==> src/rtl/multicycle_ctrl.sv <==
`default_nettype none
// multicycle_ctrl: IF/ID/EXE/MEM/WB sequencer driving the RFplusALU control inputs.
// Owns PC, IR and PSW {N,Z,C}; stalls in IF and MEM until MemReady.
module multicycle_ctrl #(
  parameter int unsigned     PC_W     = 16,
  parameter logic [PC_W-1:0] RESET_PC = '0
) (
  input  logic            clk,
  input  logic            Reset,
  input  logic [15:0]     Instr,
  input  logic            MemReady,
  input  logic            C,
  input  logic            Z,
  input  logic            N,
  output logic [PC_W-1:0] PC,
  output logic [10:0]     Ins,
  output logic            MemRd,
  output logic            MemWr,
  output logic            WBRF,
  output logic            WBresource,
  output logic            RBresource,
  output logic            OprandB,
  output logic            LI,
  output logic            ALUop,
  output logic            Flag,
  output logic            PSW_C,
  output logic            IllegalOp
);

  localparam logic [2:0] S_IF   = 3'd0;
  localparam logic [2:0] S_ID   = 3'd1;
  localparam logic [2:0] S_EXE  = 3'd2;
  localparam logic [2:0] S_MEM  = 3'd3;
  localparam logic [2:0] S_WB   = 3'd4;
  localparam logic [2:0] S_HALT = 3'd5;

  localparam logic [4:0] OP_ALU  = 5'b00000;
  localparam logic [4:0] OP_LHI  = 5'b00001;
  localparam logic [4:0] OP_LLI  = 5'b00010;
  localparam logic [4:0] OP_LDR  = 5'b00011;
  localparam logic [4:0] OP_STR  = 5'b00100;
  localparam logic [4:0] OP_B    = 5'b00101;
  localparam logic [4:0] OP_BZ   = 5'b00110;
  localparam logic [4:0] OP_HALT = 5'b11111;

  logic [2:0]      state_q, state_d;
  logic [PC_W-1:0] pc_q, pc_d;
  logic [15:0]     ir_q, ir_d;
  logic [2:0]      psw_q, psw_d;                 // {N,Z,C}
  logic [5:0]      ctrl_q, ctrl_d, ctrl_dec;     // {RBresource,OprandB,LI,ALUop,Flag,WBresource}
  logic [4:0]      opcode;
  logic            illegal;
  logic [PC_W-1:0] br_off;

  assign opcode = ir_q[15:11];
  assign br_off = {{(PC_W-8){ir_q[7]}}, ir_q[7:0]};

  always_comb begin
    ctrl_dec = 6'b000000;
    illegal  = 1'b0;
    case (opcode)
      OP_ALU:                ctrl_dec = {3'b000, ir_q[1:0], 1'b0};
      OP_LHI:                ctrl_dec = 6'b101000;
      OP_LLI:                ctrl_dec = 6'b000000;
      OP_LDR:                ctrl_dec = 6'b110001;
      OP_STR:                ctrl_dec = 6'b110000;
      OP_B, OP_BZ, OP_HALT:  ctrl_dec = 6'b000000;
      default:               illegal  = 1'b1;
    endcase
  end

  always_ff @(posedge clk or negedge Reset) begin
    if (!Reset) state_q <= S_IF;
    else        state_q <= state_d;
  end

  always_comb begin
    state_d = state_q;
    case (state_q)
      S_IF:  if (MemReady) state_d = S_ID;
      S_ID: begin
        if (opcode == OP_HALT) state_d = S_HALT;
        else if (illegal)      state_d = S_IF;
        else                   state_d = S_EXE;
      end
      S_EXE: begin
        case (opcode)
          OP_LDR, OP_STR: state_d = S_MEM;
          OP_B, OP_BZ:    state_d = S_IF;
          default:        state_d = S_WB;
        endcase
      end
      S_MEM: if (MemReady) state_d = (opcode == OP_LDR) ? S_WB : S_IF;
      S_WB:   state_d = S_IF;
      S_HALT: state_d = S_HALT;
      default: state_d = S_IF;
    endcase
  end

  always_comb begin
    MemRd     = 1'b0;
    MemWr     = 1'b0;
    WBRF      = 1'b0;
    IllegalOp = 1'b0;
    case (state_q)
      S_IF:  MemRd     = Reset;
      S_ID:  IllegalOp = illegal;
      S_MEM: begin
        MemRd = (opcode == OP_LDR);
        MemWr = (opcode == OP_STR);
      end
      S_WB:  WBRF      = 1'b1;
      default: ;
    endcase
  end

  // Decode fields latch on ID exit and clear whenever the FSM returns to IF or HALT.
  always_comb begin
    ir_d   = ir_q;
    pc_d   = pc_q;
    psw_d  = psw_q;
    ctrl_d = ctrl_q;
    if (state_q == S_IF && MemReady) begin
      ir_d = Instr;
      pc_d = pc_q + {{(PC_W-1){1'b0}}, 1'b1};
    end
    if (state_q == S_EXE) begin
      if (opcode == OP_ALU) psw_d = {N, Z, C};
      if (opcode == OP_B || (opcode == OP_BZ && psw_q[1])) pc_d = pc_q + br_off;
    end
    if (state_d == S_IF || state_d == S_HALT) ctrl_d = 6'b000000;
    else if (state_q == S_ID)                 ctrl_d = ctrl_dec;
  end

  always_ff @(posedge clk or negedge Reset) begin
    if (!Reset) begin
      pc_q   <= RESET_PC;
      ir_q   <= 16'h0000;
      psw_q  <= 3'b000;
      ctrl_q <= 6'b000000;
    end else begin
      pc_q   <= pc_d;
      ir_q   <= ir_d;
      psw_q  <= psw_d;
      ctrl_q <= ctrl_d;
    end
  end

  assign PC    = pc_q;
  assign Ins   = ir_q[10:0];
  assign PSW_C = psw_q[0];
  assign {RBresource, OprandB, LI, ALUop, Flag, WBresource} = ctrl_q;

endmodule
`default_nettype wire
==> config.mk <==
export PLATFORM = asap7
export DESIGN_NAME = multicycle_ctrl
export DESIGN_NICKNAME = d
export VERILOG_FILES = /design/src/rtl/multicycle_ctrl.sv
export SDC_FILE = /design/constraint.sdc
export NUM_CORES = 1
export LEC_CHECK = 0
export BUFFER_PORTS_ARGS = -buffer_cell BUFx2_ASAP7_75t_R
export CORE_ASPECT_RATIO = 1.25
export CORE_MARGIN = 1.5
export CORE_UTILIZATION = 40
export CORNER = BC
export CTS_CLUSTER_SIZE = 30
export DETAILED_ROUTE_END_ITERATION = 7
export PLACE_DENSITY = 0.61
export SLEW_MARGIN = 20
export SYNTH_ARGS = -nofsm -noshare
export SYNTH_HDL_FRONTEND = slang
export SYNTH_SLANG_ARGS = --single-unit
export TNS_END_PERCENT = 10
==> constraint.sdc <==
# times in ps, capacitances in fF
create_clock -name clk -period 290 [get_ports clk]
set_input_delay 43.5 -clock clk [delete_from_list [all_inputs] [get_ports clk]]
set_output_delay 43.5 -clock clk [all_outputs]
set_load 3 [all_outputs]
; ---- Word level (Yosys, flattened, before mapping)
; Cells that the tools add are included.
[op_classes]
n_bitwise = 0
order_cmp = 0
mul = 0
eq_ne = 13
muxes = 18
n_reduce_logical = 12
div = 0
add_sub_neg = 2
n_shift = 0
[ops]
columns = cell, count
row1 = $mux 16, 3
row2 = $pmux 6 s4, 1
row3 = $add 16x1->16 const B, 1
row4 = $add 16x16->16, 1
row5 = $eq 5x3->1 const B, 3
row6 = $pmux 3 s5, 1
row7 = $mux 3, 4
row8 = $mux 6, 2
row9 = $eq 5x2->1 const B, 2
row10 = $eq 3x3->1 const B, 3
row11 = $reduce_or 8->1, 1
row12 = $eq 3x2->1 const B, 2
row13 = $logic_not 3->1, 2
row14 = $pmux 3 s2, 1
row15 = $eq 5x1->1 const B, 1
row16 = $eq 5x5->1 const B, 1
row17 = $logic_not 5->1, 1
row18 = $mux 1, 4
row19 = $reduce_or 2->1, 2
row20 = $eq 3x1->1 const B, 1
row21 = $logic_and 1x1->1, 2
row22 = $logic_or 1x1->1, 2
row23 = $mux 2, 1
row24 = $pmux 1 s2, 1
row25 = 2 further kinds, 2
[totals]
out_inout_bits = 38
wordCells = 50
n_memories = 0
inputBits = 22
rom_bits = 0
latch_bits = 0
ram_bits = 0
register_bits = 43

; ---- Longest topological paths before layout
; Gate-level depths: netlist (run 1).
[logic_depth]
ltp_word = 8
ltp_mapped = 10
depth_no_buf = 9

; ---- Worst setup path after synthesis (run 1)
; OpenSTA, ideal clock, no wires.
[synth_path]
path_kind = flip-flop to flip-flop
from = register pc_q[1], in the netlist PC[1]
to = register pc_q[8], in the netlist PC[8]
setup_ps = 15.2
path_slack_ps = 29.8
t_arrival_ps = 244.9
period_less_slack_ps = 260.2
required_time_ps = 274.8
path_stages_with_launch = 10
path_buffers = 0
cell_sequence = DFFASRHQNx1 -> INVx1 -> FAx1 -> MAJx2 -> MAJx2 -> OR4x2 -> AND3x1 -> XNOR2x2 -> OA21x2 -> XNOR2x1
[synth_via]
elab_chain_cells = 4
word_cells_on_any_way = 5
cone_classes = 2 x add/sub / 3 x mux
[synth_lines]
columns = item, line
row1 = from (decl), 47  ; logic [PC_W-1:0] pc_q, pc_d;
row2 = from (signal assigned), 142  ; pc_q <= pc_d;
row3 = $add 16x1->16, 125  ; pc_d = pc_q + {{(PC_W-1){1'b0}}, 1'b1};
row4 = $mux 16, 123  ; if (state_q == S_IF && MemReady) begin
row5 = $mux 16, 129  ; if (opcode == OP_B || (opcode == OP_BZ && psw_q[1])) pc_d = pc_q + br_off;
row6 = $mux 16 *, 127  ; if (state_q == S_EXE) begin
; Every way passes the cells marked *; elsewhere a longest branch is shown, timed or not.
; A chain may end at the register's enable or synchronous reset.

; ---- Worst setup path in the final report (run 1)
[layout_path]
from = register ir_q[11]
to = output IllegalOp
[layout_via]
elab_chain_cells = 4
word_cells_on_any_way = 11
cone_classes = 7 x eq/ne / 2 x mux / 2 x reduce/logical
[layout_lines]
columns = item, line
row1 = from (decl), 48  ; logic [15:0] ir_q, ir_d;
row2 = from (signal assigned), 143  ; ir_q <= ir_d;
row3 = "$eq 5x5->1, or another cell as far along", 61  ; case (opcode)
row4 = $reduce_or 8->1 (no source line) *, --
row5 = $mux 1 *, 61
row6 = $mux 1 *, 105  ; case (state_q)
row7 = to (decl), 27  ; output logic IllegalOp
; Marked as above.

==> run metrics, run 1 <==
status completed; clk root buf BUFx4; clk_skew 3.08 ps; HPWL after DPL 764 um; Filler Cells Inserted 614; WL final 984 um; Die Y 15.0 um; GPL Wtd Cong 0.542; TNS Setup 0 ps; Avg Vias per Cell 6.25; R2R cell count 9; synth warn 1; GR Layer Usage M4 2.34%; clock period minus worst slack 272 ps; # rows 44; postcts setup bufs 0; DRC errors left 0; DIE WIDTH 12.6 um; CTS HTree Levels 2; DR vias 3,261; Hold Startpoint Instr[14]; Post-Synthesis Cells 349; Antenna Cells 0; cts hold-fix bufs 0; post-synth cell types 43; CP Max Fanout 9; total power 0.00174 W; total gr overflow 0; sequential-to-total area share from yosys stat 35.3%; # resized after CTS 0; reg-to-reg endpoint PC[8]; unrepaired setup endpoints after global routing no; LEAKAGE 29.4 nW; Hold Path End ir_q[14]; CORE AREA 114 um2; Hold WC Path Type input port to register; first-pass GRT wire length 1560 um; Longest Clk Path Bufs 2; Worst Path Arrival 228 ps; Power Density 32,300 nW/um2; most common cell after layout, fill and taps aside BUFx2; area occupied by multi-input gates 24.9 um2; CTS Buf Count 5; VDD IR max 8.45 mV; Worst-path clk slew 21 ps; critical path required time 247 ps; final setup fails 0; WL/cell 1.89 um; Pre-antenna DRT Iters 4; Sink Count 43; Main synth FF type DFFASRHQNx1; fin nets 456; fin util 47.4%; Initial Utilization 40.6%; worst-margin pin slew 101 ps; vias in the first global route 3,142; Post-Syn Area 46.1 um2; post-route worst setup slack 18.2 ps; total track usage 6.32%; I/O pin count 60; FF-to-FF Start ir_q[1]; Layout area overhead 16.6%; Initial DRC Count 106; Buffers on Ports 58; grt M2 use 12.4%; TritonCTS clock tree built; Yosys reg bits 43; Most Used Layer, Global Route M3; pin count of the biggest net entering global routing 44; fmax 3.68 GHz; Hold Vio Cnt, Final 0; kind of end point of the critical path output port; Seq. cell area 16.3 um2; Die Area 189 um2; Crit Path Class register to output port; grt M3 use 14.3%; Slew HR 68.3%; share of cells above drive strength 1 37.3%; DRT antenna net count 0; max cap viols 0; r2r setup slk 24 ps; startpoint class of the critical path register; Clock Latency Late Sink 44 ps; DP Worst Slack 28.0 ps; Final Cycle Share 93.7%; Worst Hold Depth 2; async set-reset flop share out of synthesis 100%; Max Transition Viols Final 0; commonest cells after routing, fill and taps aside 58 x BUFx2, 50 x INVx1, 43 x DFFASRHQNx1, 43 x TIEHIx1, 32 x AO21x1; Mean Syn Cell Area 0.132 um2
-- worst max-delay path, stage by stage, from the launching register on --
cell and delay [ps]:
DFFASRHQNx1 69, OR3x1 37, OR3x1 27, AND4x1 20, OA21x2 15, BUFx2 17
-- per-layer routing --
metal | wire length (um) | share of wire, % | up-vias
M7 | 0 | 0 | -
M3 | 536 | 54 | 138
M2 | 345 | 35 | 1823
M4 | 80 | 8.1 | 35
M1 | - | - | 1265
M6 | 0 | 0 | 0
M5 | 21 | 2.1 | 0
-- kinds of logic (layout without fill, tap and decap cells) --
| kind of cell | Yosys count | after routing | share of synthesized area, % |
|---|---|---|---|
| other | 1 | 43 | 0.0948 |
| AO/OA/AOI/OAI | 73 | 73 | 17.9 |
| XOR/XNOR | 30 | 30 | 10.7 |
| flip-flops | 43 | 43 | 35.3 |
| buffers and inverters | 83 | 126 | 10.6 |
| AND/OR/NAND/NOR | 112 | 112 | 23.2 |
| adder cells (fa/ha/maj) | 7 | 7 | 2.15 |
-- flip-flops by register name, summed over array words and instances, names as in the netlist --
| signal | cells |
|---|---|
| psw_q | 2 |
| ir_q | 16 |
| state_q | 3 |
| ctrl_q | 6 |
| PC | 16 |
-- metrics by stage --
step	cells	hold WS (ps)	cell area, um2
floorplan	391	26.6	48.0
global placement	514	38.2	52.9
detailed placement	514	38.6	52.9
CTS	522	9.11	53.8
global route	522	8.52	53.8
finish	522	10.5	53.8
-- synthesized netlist by cell type, types with 4 or more instances --
| library cell | instances | area [um2] |
|---|---|---|
| OR3x1 | 25 | 2.19 |
| OAI21x1 | 4 | 0.467 |
| XNOR2x1 | 10 | 1.75 |
| OR2x2 | 14 | 1.22 |
| BUFx3 | 9 | 0.787 |
| DFFASRHQNx1 | 43 | 16.3 |
| OR4x1 | 10 | 1.02 |
| AND3x1 | 8 | 0.700 |
| OA21x2 | 13 | 1.33 |
| AO22x1 | 4 | 0.525 |
| BUFx2 | 20 | 1.46 |
| OAI22x1 | 4 | 0.583 |
| AND4x1 | 6 | 0.612 |
| NAND2x1 | 9 | 0.787 |
| MAJx2 | 6 | 0.787 |
| AND2x2 | 21 | 1.84 |
| NOR2x1 | 7 | 0.612 |
| INVx1 | 50 | 2.19 |
| XNOR2x2 | 18 | 2.89 |
| AO21x1 | 32 | 2.80 |
| NOR3x1 | 4 | 0.642 |
-- final cells by class --
| class | instances | share of cell area [%] |
|---|---|---|
| inverter | 51 | 4.17 |
| multi-input combinational | 222 | 46.3 |
| tie | 43 | 3.50 |
| tap | 88 | 4.77 |
| clock buffer | 6 | 1.27 |
| timing repair buffer | 67 | 9.33 |
| sequential | 43 | 30.3 |
| clock inverter | 2 | 0.352 |
-- where the power goes --
group | leakage, nW | internal [W] | switching (W)
combinational | 23.8 | 0.000573 | 0.000527
clock | 0.680 | 0.0000620 | 0.0000816
sequential | 4.90 | 0.000338 | 0.000157
total | 29.4 | 0.000973 | 0.000765
-- how the worst max path moves through the flow --
stage,end,cells past startpoint,from,slack [ps]
floorplan,PC[8],9,PC[1],30
global placement,PC[8],9,ir_q[1],28
detailed placement,PC[8],9,ir_q[1],28
CTS,IllegalOp,5,ir_q[11],16
global route,IllegalOp,5,ir_q[11],9
finish,IllegalOp,5,ir_q[11],18
No activity file was read; power rests on OpenSTA's default activity.
==> run 2: changes to the inputs <==
--- a/config.mk
+++ b/config.mk
@@ -8,11 +8,12 @@
 export BUFFER_PORTS_ARGS = -buffer_cell BUFx2_ASAP7_75t_R
 export CORE_ASPECT_RATIO = 1.25
 export CORE_MARGIN = 1.5
-export CORE_UTILIZATION = 40
+export CORE_UTILIZATION = 58
 export CORNER = BC
 export CTS_CLUSTER_SIZE = 30
 export DETAILED_ROUTE_END_ITERATION = 7
-export PLACE_DENSITY = 0.61
+export PLACE_DENSITY = 0.82
+export RECOVER_POWER = 50
 export SLEW_MARGIN = 20
 export SYNTH_ARGS = -nofsm -noshare
 export SYNTH_HDL_FRONTEND = slang
==> run 2 against run 1 <==
  * Clock-buffer cell count did not move
  * Global-route usage is 1.5 points higher
  * Highest routed layer unchanged
  * Critical path type is now register to register
  * Combinational power is essentially flat
  * Via count up 0.86%
  * Power shrank 0.60%
  * Die area shrank 25%
  * Worst setup slack better by 1.4 ps
  * Critical path depth increased by 4
  * First-iteration DRC count decreased by 2.8%
  * Largest power group unchanged
  * Sequential share of layout area rose by 0.39 points
==> run metrics, run 2 (same netlist as run 1, synthesis figures left out) <==
R2R cell count 9; Initial DRC Count 103; Worst Path Arrival 298 ps; FF-to-FF Start ir_q[1]; Longest Clk Path Bufs 2; status completed; Hold Path End ir_q[14]; vias in the first global route 3,192; Crit Path Class register to register; max cap viols 0; most common cell after layout, fill and taps aside BUFx2; pin count of the biggest net entering global routing 44; TritonCTS clock tree built; unrepaired setup endpoints after global routing no; Sink Count 43; area occupied by multi-input gates 24.9 um2; startpoint class of the critical path register; Worst Hold Depth 2; Area after DPL 52.4 um2; postcts setup bufs 0; total track usage 7.79%; WL/cell 1.79 um; Initial Utilization 59.8%; fin cells 505; share of cells above drive strength 1 37.2%; Power Density 32,500 nW/um2; DR vias 3,289; Worst-path clk slew 32 ps; total gr overflow 0; Antenna Cells 0; Final Cycle Share 93.2%; r2r setup slk 20 ps; TNS Setup 0 ps; worst-margin pin slew 142 ps; post-route worst setup slack 19.6 ps; VDD IR max 8.03 mV; GPL Wtd Cong 0.545; Filler Cells Inserted 398; Avg Vias per Cell 6.51; Buffers on Ports 58; Finished Cell Area 53.1 um2; Seq. cell area 16.3 um2; fmax 3.70 GHz; DP Worst Slack 27.6 ps; Pre-antenna DRT Iters 4; first-pass GRT wire length 1460 um; Slew HR 55.6%; Die Area 142 um2; Layout area overhead 15.1%; I/O pin count 60; WL final 903 um; commonest cells after routing, fill and taps aside 65 x BUFx2, 50 x INVx1, 43 x DFFASRHQNx1, 43 x TIEHIx1, 32 x AO21x1; CORE AREA 77.2 um2; Hold Startpoint Instr[14]; critical path required time 318 ps; Clock Latency Late Sink 42 ps; HPWL after DPL 692 um; Die Y 13.0 um; CTS Buf Count 5; fin nets 455; # rows 36; DRC errors left 0; Hold WC Path Type input port to register; LEAKAGE 29.2 nW; clk_skew 4.56 ps; # resized after CTS 0; Hold Vio Cnt, Final 0; DRT antenna net count 0; Max Transition Viols Final 0; clock period minus worst slack 270 ps; reg-to-reg endpoint PC[8]; CTS HTree Levels 2; CP Max Fanout 4; clk root buf BUFx2; kind of end point of the critical path register; total power 0.00173 W; DIE WIDTH 11.0 um; cts hold-fix bufs 0; final setup fails 0; placed insts 497
## run 2: through the flow
stage	utilization (%)	hold slack [ps]
3_3_place_gp	67.9	37.9
5_1_grt	68.8	8.81
3_5_place_dp	67.9	38.2
4_1_cts	68.9	10.4
2_1_floorplan	-	26.6
6_report	68.8	10.3
## run 2: worst max path at each step
stage,from,to,cells after the start
after global routing,ir_q[1],PC[8],9
after CTS,ir_q[11],IllegalOp,5
after floorplan,PC[1],PC[8],9
after detailed placement,PC[1],PC[8],9
final,ir_q[1],PC[8],9
after global placement,PC[1],PC[8],9
## run 2: worst max-delay path, cell delays in order (launching register included)
cell	delay, ps
DFFASRHQNx1	56
INVx1	22
FAx1	26
MAJx2	26
MAJx2	23
OR4x2	29
AND3x1	19
XNOR2x2	23
OA21x2	16
XNOR2x1	15
## run 2: layout make-up
cell class | count | area share [%]
multi-input cells | 222 | 46.9
repair buffers | 66 | 9.23
inverters | 51 | 4.23
clock buffers | 6 | 1.13
well taps | 72 | 3.95
flip-flops and latches | 43 | 30.7
tie cells | 43 | 3.54
clock inverters | 2 | 0.329
## run 2: routing by layer
metal / up-vias / wire (um) / track usage, %
M1: 1262 / - / -
M3: 213 / 483 / 17.6
M4: 40 / 106 / 3.17
M6: 0 / 0 / 0
M5: 0 / 30 / 2.10
M7: - / 0 / 0
M2: 1774 / 283 / 14.8
## run 2: power by group
part / total [W] / internal [W] / switching [W]
combinational: 0.00110 / 0.000569 / 0.000535
clock: 0.000131 / 0.0000521 / 0.0000790
sequential: 0.000493 / 0.000338 / 0.000154
==> run 3: changes to the inputs <==
--- a/config.mk
+++ b/config.mk
@@ -12,7 +12,8 @@
 export CORNER = BC
 export CTS_CLUSTER_SIZE = 30
 export DETAILED_ROUTE_END_ITERATION = 7
-export PLACE_DENSITY = 0.82
+export HOLD_SLACK_MARGIN = 10.0
+export PLACE_DENSITY = 0.81
 export RECOVER_POWER = 50
 export SLEW_MARGIN = 20
 export SYNTH_ARGS = -nofsm -noshare
==> run 3 against run 2 <==
  * First-iteration DRC count decreased by 27%
  * Clock-buffer cell count increased by 1
  * Worst hold slack improved by 1.9 ps
  * Non-clock buffer count increased by 1
  * Core utilization increased by 0.094 points
  * Critical path type unchanged
==> run metrics, run 3 (same netlist as run 1, synthesis figures left out) <==
critical path required time 318 ps; Initial DRC Count 75; share of cells above drive strength 1 37.3%; Worst-path clk slew 31 ps; CP Cell Sequence INVx1 > FAx1 > MAJx2 > MAJx2 > OR4x2 > AND3x1 > XNOR2x2 > OA21x2 > XNOR2x1; Hold Vio Cnt, Final 0; Final Cycle Share 92.9%; Pre-antenna DRT Iters 4; Worst Path Arrival 297 ps; Buffers on Ports 58; kind of end point of the critical path register; Die Y 13.0 um; postcts setup bufs 0; Die Area 142 um2; # rows 36; clock period minus worst slack 269 ps; Slowest Stage Delay on Critical Path 55 ps; HPWL after DPL 714 um; Clock Latency Late Sink 41 ps; M4 wire length 100 um; Antenna Cells 0; Initial Utilization 59.8%; Avg Vias per Cell 6.64; CP top delay family adder cells; LEAKAGE 29.2 nW; final setup fails 0; max cap viols 0; Hold WC Path Type input port to register; CP Max Fanout 4; Crit Path Class register to register; # resized after CTS 0; routed wl M3 476 um; Sink Count 43; fmax 3.71 GHz; Slew HR 53.4%; most common cell after layout, fill and taps aside BUFx2; pin count of the biggest net entering global routing 44; total track usage 7.88%; first-pass GRT wire length 1480 um; DRT antenna net count 0; Longest Clk Path Bufs 2; GPL Wtd Cong 0.558; clk_skew 4.32 ps; Max Transition Viols Final 0; VDD IR max 7.96 mV; DRT M2 WL 308 um; CTS Buf Count 5; placed insts 498; Power Density 32,500 nW/um2; TritonCTS clock tree built; DIE WIDTH 11.0 um; CTS HTree Levels 2; fin cells 506; commonest cells after routing, fill and taps aside 66 x BUFx2, 50 x INVx1, 43 x DFFASRHQNx1, 43 x TIEHIx1, 32 x AO21x1; DR vias 3,361; I/O pin count 60; DRC errors left 0; status completed; fin nets 456; TNS Setup 0 ps; cell mode on critical path MAJx2; worst-margin pin slew 149 ps; WL/cell 1.81 um; crit path buf inv count 1; slowest stage cell, crit path DFFASRHQNx1; unrepaired setup endpoints after global routing no; total gr overflow 0; Layout area overhead 15.2%; startpoint class of the critical path register; CORE AREA 77.2 um2; WL final 916 um; vias in the first global route 3,150; clk root buf BUFx2; cts hold-fix bufs 0
[run 3: power breakdown]
| part | total (W) | switching (W) | internal [W] |
|---|---|---|---|
| Combinational | 0.00110 | 0.000530 | 0.000572 |
| Sequential | 0.000496 | 0.000157 | 0.000338 |
| Clock | 0.000131 | 0.0000778 | 0.0000537 |
| Total | 0.00173 | 0.000765 | 0.000964 |
[run 3: worst reg2reg max path: cells and delay by family (launching register included)]
kind	cells	stage delay, ps
compound gates	1	17
flops	1	55
xor+xnor	2	40
fa+ha+maj	3	76
simple gates	2	48
buf+inv	1	22
[run 3: per-stage QoR]
step	hold slack [ps]	util (%)	setup slack, ps	total power [W]	instance area [um2]
after floorplan	26.6	-	29.8	0.00148	48.0
after global placement	38.0	68.0	30.4	0.00159	52.4
after detailed placement	38.5	68.0	27.6	0.00160	52.4
after CTS	10.9	69.0	20.9	0.00173	53.2
after global routing	10.1	68.9	13.7	0.00179	53.2
final	12.2	68.9	20.7	0.00173	53.2
[run 3: path summary, 6_finish.rpt]
path / startpoint / endpoint / slack, ps / cells past startpoint
max: ir_q[1] / PC[8] / 21 / 9
min: Instr[14] / ir_q[14] / 12 / 2
max reg2reg: ir_q[1] / PC[8] / 21 / 9
min reg2reg: ctrl_q[5] / ctrl_q[5] / 39 / 1
max in group asynchronous: Reset / PC[12] / 212 / 2
min in group asynchronous: Reset / PC[4] / 37 / 2
[run 3: routing by layer]
| metal | up-vias | GRT usage [%] | share of wire (%) |
|---|---|---|---|
| M1 | 1267 | - | - |
| M2 | 1824 | 15.8 | 34 |
| M3 | 230 | 17.4 | 52 |
| M4 | 40 | 2.78 | 11 |
| M5 | 0 | 2.21 | 3.4 |
| M6 | 0 | 0 | 0 |
| M7 | - | 0 | 0 |
[run 3: final cells by class]
class	count	area (um2)
fillers	447	24.0
clock inverters	1	0.0875
tie cells	43	1.88
clock buffers	7	0.671
repair buffers	67	4.99
multi-input cells	222	24.9
flip-flops and latches	43	16.3
inverters	51	2.25
well taps	72	2.10
